<file path="src/rtl/ras_pkg.sv">
// Shared sizing constants and the checkpoint record for the return-address stack predictor.
package ras_pkg;

  // Checkpoint fields are sized for the largest supported stack so one record type serves every instance.
  localparam int unsigned XLEN_MAX       = 64;
  localparam int unsigned RAS_DEPTH_MAX  = 64;
  localparam int unsigned CKPT_DEPTH_DEF = 8;

  localparam int unsigned RAS_PTR_W  = $clog2(RAS_DEPTH_MAX);
  localparam int unsigned RAS_CNT_W  = $clog2(RAS_DEPTH_MAX + 1);
  localparam int unsigned CKPT_PTR_W = $clog2(CKPT_DEPTH_DEF);

  typedef struct packed {
    logic [RAS_PTR_W-1:0] tos;
    logic [RAS_CNT_W-1:0] count;
    logic                 wr_en;
    logic [RAS_PTR_W-1:0] wr_slot;
    logic [XLEN_MAX-1:0]  old_data;
  } ras_ckpt_t;

endpackage

</file>
<file path="src/rtl/ras_ckpt_fifo.sv">
// In-order queue of RAS checkpoints; exposes the two oldest entries for commit/flush repair.
module ras_ckpt_fifo
  import ras_pkg::*;
#(
  parameter int unsigned DEPTH = CKPT_DEPTH_DEF
) (
  input  logic                       clk_i,
  input  logic                       rst_ni,
  input  logic                       push,
  input  logic                       pop,
  input  logic                       clear,
  input  ras_ckpt_t                  wr_data,
  output ras_ckpt_t                  oldest_c,
  output ras_ckpt_t                  second_c,
  output logic [$clog2(DEPTH+1)-1:0] occ,
  output logic                       full_c,
  output logic                       empty_c
);

  localparam int unsigned PTR_W = $clog2(DEPTH);
  localparam int unsigned OCC_W = $clog2(DEPTH + 1);

  ras_ckpt_t        mem_q [DEPTH];
  logic [PTR_W-1:0] head_q;
  logic [PTR_W-1:0] tail_q;
  logic [OCC_W-1:0] occ_q;

  assign oldest_c = mem_q[head_q];
  assign second_c = mem_q[head_q + PTR_W'(1)];
  assign occ      = occ_q;
  assign full_c   = (occ_q == OCC_W'(DEPTH));
  assign empty_c  = (occ_q == '0);

  always_ff @(posedge clk_i or negedge rst_ni) begin
    if (!rst_ni) begin
      head_q <= '0;
      tail_q <= '0;
      occ_q  <= '0;
    end else if (clear) begin
      head_q <= '0;
      tail_q <= '0;
      occ_q  <= '0;
    end else begin
      if (push) tail_q <= tail_q + PTR_W'(1);
      if (pop)  head_q <= head_q + PTR_W'(1);
      if (push && !pop)      occ_q <= occ_q + OCC_W'(1);
      else if (pop && !push) occ_q <= occ_q - OCC_W'(1);
    end
  end

  // Payload storage needs no reset: entries are only read while occupied.
  always_ff @(posedge clk_i) begin
    if (push && !clear) mem_q[tail_q] <= wr_data;
  end

endmodule

</file>
<file path="src/rtl/ras_ckpt_predictor.sv">
// Return-address stack with one checkpoint per in-flight op, repaired from the oldest live checkpoint on flush.
module ras_ckpt_predictor
  import ras_pkg::*;
#(
  parameter int unsigned XLEN       = 32,
  parameter int unsigned RAS_DEPTH  = 16,
  parameter int unsigned CKPT_DEPTH = 8
) (
  input  logic                           clk_i,
  input  logic                           rst_ni,
  input  logic                           stall_i,
  input  logic                           push_i,
  input  logic                           pop_i,
  input  logic [XLEN-1:0]                push_addr_i,
  input  logic                           commit_i,
  input  logic                           flush_i,
  output logic                           pred_valid_o,
  output logic [XLEN-1:0]                pred_addr_o,
  output logic                           ckpt_full_o,
  output logic [$clog2(RAS_DEPTH+1)-1:0] count_o
);

  localparam int unsigned PTR_W = $clog2(RAS_DEPTH);
  localparam int unsigned CNT_W = $clog2(RAS_DEPTH + 1);
  localparam int unsigned OCC_W = $clog2(CKPT_DEPTH + 1);

  if (RAS_DEPTH > RAS_DEPTH_MAX || XLEN > XLEN_MAX || RAS_DEPTH < 2 || CKPT_DEPTH < 2 ||
      (RAS_DEPTH & (RAS_DEPTH - 1)) != 0 || (CKPT_DEPTH & (CKPT_DEPTH - 1)) != 0) begin : g_bad_cfg
    $error("ras_ckpt_predictor: unsupported RAS_DEPTH/CKPT_DEPTH/XLEN");
  end

  logic [XLEN-1:0]  stack_q [RAS_DEPTH];
  logic [PTR_W-1:0] tos_q, tos_d, tos_m1;
  logic [CNT_W-1:0] cnt_q, cnt_d;

  logic             st_we;
  logic [PTR_W-1:0] st_idx;
  logic [XLEN-1:0]  st_wdata;

  ras_ckpt_t        ck_new, ck_oldest, ck_second, ck_rst;
  logic [OCC_W-1:0] ck_occ;
  logic             ck_full, ck_empty, ck_rst_vld;
  logic             op_acc, op_do, do_commit;

  assign tos_m1       = tos_q - PTR_W'(1);
  assign pred_addr_o  = stack_q[tos_m1];
  assign pred_valid_o = (cnt_q != '0);
  assign count_o      = cnt_q;
  assign ckpt_full_o  = ck_full;

  // A commit in the flush cycle retires the oldest op first, so repair comes from the next one.
  assign do_commit  = commit_i && !stall_i && !ck_empty;
  assign op_acc     = (push_i || pop_i) && !stall_i && !flush_i;
  assign op_do      = op_acc && (!ck_full || do_commit);
  assign ck_rst     = do_commit ? ck_second : ck_oldest;
  assign ck_rst_vld = do_commit ? (ck_occ >= OCC_W'(2)) : !ck_empty;

  always_comb begin
    tos_d    = tos_q;
    cnt_d    = cnt_q;
    st_we    = 1'b0;
    st_idx   = tos_q;
    st_wdata = push_addr_i;
    ck_new   = '0;
    ck_new.tos   = RAS_PTR_W'(tos_q);
    ck_new.count = RAS_CNT_W'(cnt_q);
    if (flush_i) begin
      if (ck_rst_vld) begin
        tos_d = PTR_W'(ck_rst.tos);
        cnt_d = CNT_W'(ck_rst.count);
        if (ck_rst.wr_en) begin
          st_we    = 1'b1;
          st_idx   = PTR_W'(ck_rst.wr_slot);
          st_wdata = XLEN'(ck_rst.old_data);
        end
      end
    end else if (op_do) begin
      if (push_i && pop_i && cnt_q != '0) begin
        st_we  = 1'b1;
        st_idx = tos_m1;
      end else if (push_i) begin
        st_we = 1'b1;
        tos_d = tos_q + PTR_W'(1);
        if (cnt_q != CNT_W'(RAS_DEPTH)) cnt_d = cnt_q + CNT_W'(1);
      end else if (cnt_q != '0) begin
        tos_d = tos_m1;
        cnt_d = cnt_q - CNT_W'(1);
      end
      ck_new.wr_en    = st_we;
      ck_new.wr_slot  = RAS_PTR_W'(st_idx);
      ck_new.old_data = XLEN_MAX'(stack_q[st_idx]);
    end
  end

  always_ff @(posedge clk_i or negedge rst_ni) begin
    if (!rst_ni) begin
      tos_q <= '0;
      cnt_q <= '0;
      for (int i = 0; i < int'(RAS_DEPTH); i++) stack_q[i] <= '0;
    end else begin
      tos_q <= tos_d;
      cnt_q <= cnt_d;
      if (st_we) stack_q[st_idx] <= st_wdata;
    end
  end

  ras_ckpt_fifo #(.DEPTH(CKPT_DEPTH)) u_ckpt (
    .clk_i    (clk_i),
    .rst_ni   (rst_ni),
    .push     (op_do),
    .pop      (do_commit),
    .clear    (flush_i),
    .wr_data  (ck_new),
    .oldest_c (ck_oldest),
    .second_c (ck_second),
    .occ      (ck_occ),
    .full_c   (ck_full),
    .empty_c  (ck_empty)
  );

  // Protocol checks on decode/execute handshakes.
  always_ff @(posedge clk_i) begin
    if (rst_ni) begin
      assert (!(commit_i && !stall_i && ck_empty))
        else $error("ras_ckpt_predictor: commit with no outstanding checkpoint");
      assert (!(op_acc && ck_full && !do_commit))
        else $error("ras_ckpt_predictor: RAS op accepted while checkpoint queue full");
    end
  end

endmodule

</file>
<file path="config.mk">
export PLATFORM = asap7
export DESIGN_NAME = ras_ckpt_predictor
export DESIGN_NICKNAME = d
export VERILOG_FILES = /design/src/rtl/ras_pkg.sv /design/src/rtl/ras_ckpt_fifo.sv /design/src/rtl/ras_ckpt_predictor.sv
export SDC_FILE = /design/constraint.sdc
export NUM_CORES = 2
export LEC_CHECK = 0
export ABC_AREA = 1
export BUFFER_PORTS_ARGS = -buffer_cell BUFx2_ASAP7_75t_R
export CAP_MARGIN = 30
export CORE_MARGIN = 0.75
export CORE_UTILIZATION = 29
export CORNER = TC
export CTS_BUF_LIST = BUFx4_ASAP7_75t_R BUFx8_ASAP7_75t_R BUFx16f_ASAP7_75t_R
export DETAILED_ROUTE_END_ITERATION = 6
export HOLD_SLACK_MARGIN = 10.0
export PLACE_DENSITY_LB_ADDON = 0.08
export RECOVER_POWER = 50
export REMOVE_ABC_BUFFERS = 1
export SETUP_SLACK_MARGIN = 10.0
export SYNTH_ARGS = -nofsm -noshare
export SYNTH_HDL_FRONTEND = slang
export SYNTH_HIERARCHICAL = 1
export SYNTH_MINIMUM_KEEP_SIZE = 0
export SYNTH_SLANG_ARGS = --single-unit
export TNS_END_PERCENT = 50
</file>
<file path="constraint.sdc">
# times in ps, capacitances in fF
create_clock -name clk_i -period 700 [get_ports clk_i]
set_clock_uncertainty 20 [all_clocks]
set_input_delay 140 -clock clk_i [delete_from_list [all_inputs] [get_ports clk_i]]
set_output_delay 140 -clock clk_i [all_outputs]
set_load 2 [all_outputs]
</file>
==> results by group <==
Floorplanning
  – Initial Util: between 20 and 30%
  – Core area: ~3200 um2
  – Die height: slightly below 60 um
  – Die width: approximately 58 um
  – Num ports: between 70 and 80
  – Num rows: 209
  – Die Area: roughly 3400 um2

Layout
  – Nets: around 7.6k
  – Layout Cells excl Fill: 8233
  – Area grow syn2layout: 4.92%
  – Finished Cell Area: between 900 and 1000 um2
  – # diodes: 0
  – Layout fillers: between 15k and 20k
  – Core Util, Final: around 30%
  – Share of cells above drive strength 1: 15.6%

Global routing
  – Vias in the first global route: 60.7k
  – Overflow left after global routing: 0
  – Global Route Usage Sum: a little under an eighth
  – First-pass GRT wire length: ~46 mm
  – Largest net degree at the start of global routing: 129

Worst setup path
  – CP Launch Type: flop
  – Crit path max fanout: 87
  – Crit path capture type: flop
  – Crit Path Class: flop to flop
  – CP required: about 770 ps
  – Arr. time, crit path: roughly 740 ps

Yosys
  – YS warnings: 33
  – Cells after synthesis: between 7k and 8k
  – Syn avg cell area: between 0.1 and 0.15 um2
  – Syn Std Cell Area: 931 um2

Timing
  – Max_slew headroom: -72.3%
  – Actual slew at the worst max-slew pin: about 550 ps
  – Setup violators final: 0
  – RSZ-0062 raised after global routing: yes
  – Tcrit/Tclk final: a little over nine tenths
  – FMAX: roughly 1.5 GHz
  – Pins Over Slew Limit: 456
  – Min cycle time layout: between 600 and 700 ps
  – Min Hold Slack: about 43 ps
  – Final Hold Viols: 0

Placement
  – Cell Area, Placed: ~950 um2
  – HPWL after DPL: a little over 20 mm
  – Final Wtd Congestion: between 0.5 and 0.6
  – Port Buffer Count: between 70 and 80
  – Placed cells: about 8.1k

Run status
  – Failing checks: max-capacitance violations, max-slew violations
  – Status: finished, violations left

Power and ir drop
  – Power density cells: around 10000 nW/um2
  – Total power: slightly below 10 mW
  – Leak: 739 nW
  – VDD IR-drop max: between 6 and 7 mV

Routing
  – Via count: 71.2k
  – Initial DRC count: 1194
  – Wirelength per Cell: a little over 4 um
  – First-pass DRT Iterations: 5
  – # DRC: 0
  – DR vias/cell: 8.65
  – Total Wirelength: roughly 34 mm
  – Post-DRT Antenna Nets: 0

Clock network
  – Clock tree buffer depth: 3
  – Worst-path clk slew: about 17 ps
  – Worst skew pair latency: about 100 ps
  – Clock sinks: 899
  – CTS Buf Count: slightly below 60
  – Clk root buf: BUFx16f
  – H-tree Lvls: 2
  – CTS tree: done

Run
  – Max Cap Violations: 1

Hold path
  – Hold WC Path Type: flop to flop
## per-layer routing
layer  up-vias  wire (um)  GRT usage, %
M6           0          0             0
M7           -          0             0
M5           0        457          1.20
M4         264       2370          2.35
M2       43200      14300          28.4
M1       24200          -             -
M3        3513      16700          24.3
## power breakdown
part	total (mW)	internal [mW]	switching (mW)
clock network	1.30	0.678	0.627
registers	2.47	2.11	0.366
logic	6.01	2.02	3.99
total	9.79	4.81	4.98
## sequential cells by signal (all words and copies together), names as in the netlist
name and count:
stack_q 512, u_ckpt/occ 4, tos_q 4, u_ckpt/tail_q 3, u_ckpt/head_q 3, count_o 5, u_ckpt/mem_q 368
## layout by cell type, fill, tap and decap left out, types with 8 or more instances in the layout
cell / n
INVx2: 24
BUFx6f: 97
AND3x1: 53
BUFx8: 13
AND2x2: 19
NOR2x1: 556
BUFx3: 176
OA21x2: 529
TIEHIx1: 531
DFFASRHQNx1: 531
BUFx10: 13
AO21x1: 389
NAND2x2: 12
BUFx4: 12
BUFx16f: 59
AOI21x1: 460
OAI22x1: 17
AOI211x1: 32
AO221x1: 56
INVx4: 8
NAND3x1: 263
BUFx2: 107
OR3x1: 25
DFFHQNx1: 368
OA211x2: 43
NOR2x2: 9
OA22x2: 16
NAND2x1: 896
AOI22x1: 58
INVx1: 791
AO22x1: 191
INVx3: 10
AO32x1: 24
OR2x2: 17
OAI21x1: 1166
## path summary, 6_finish.rpt
check                           depth (start not counted)                 end        from  slack (ps)
worst min register to register                          1            tos_q[3]    tos_q[3]          43
worst min-delay path                                    1            tos_q[3]    tos_q[3]          43
worst max register to register                         14  u_ckpt/mem_q[4][5]  count_o[0]          30
max in group asynchronous                               3        stack_q[137]      rst_ni         255
worst max-delay path                                   14  u_ckpt/mem_q[4][5]  count_o[0]          30
min in group asynchronous                               2        stack_q[122]      rst_ni          75
## through the flow
| stage | setup TNS [ps] | worst slack, ps |
|---|---|---|
| finish | 0 | 30.5 |
| global route | 0 | 7.82 |
| CTS | 0 | 17.7 |
| detailed placement | 0 | 53.9 |
| global placement | 0 | 44.3 |
| floorplan | -1733020 | -2679 |
## layout make-up
| type | instances | area [um2] | share of cell area [%] |
|---|---|---|---|
| Multi-Input combinational cell | 4854 | 524 | 53.6 |
| Tie cell | 531 | 23.2 | 2.38 |
| Clock buffer | 83 | 22.2 | 2.28 |
| Clock inverter | 26 | 1.88 | 0.193 |
| Sequential cell | 899 | 309 | 31.6 |
| Inverter | 811 | 36.0 | 3.69 |
| Tap cell | 629 | 18.3 | 1.88 |
| Timing Repair Buffer | 400 | 42.8 | 4.38 |
## what timing repair did
action | CTS | global route
hold buffers | 1 | 0
resized for setup | 4 | 0
setup buffers | 5 | 1
endpoints found under the setup margin | 31 | 8
endpoints found under the hold margin | 25 | 0
pin swaps | 2 | 2
## worst max-delay path: stages (launching register included)
cell	delay [ps]
DFFASRHQNx1	86
NAND2x1	37
NOR2x1	38
AOI21x1	61
NAND2x1	25
NAND2x1	33
BUFx24	39
NOR2x1	39
OAI21x1	24
AOI21x1	16
OAI21x1	17
AOI21x1	36
INVx1	51
NOR2x1	22
AO21x1	28
No activity file was read; power rests on OpenSTA's default activity.
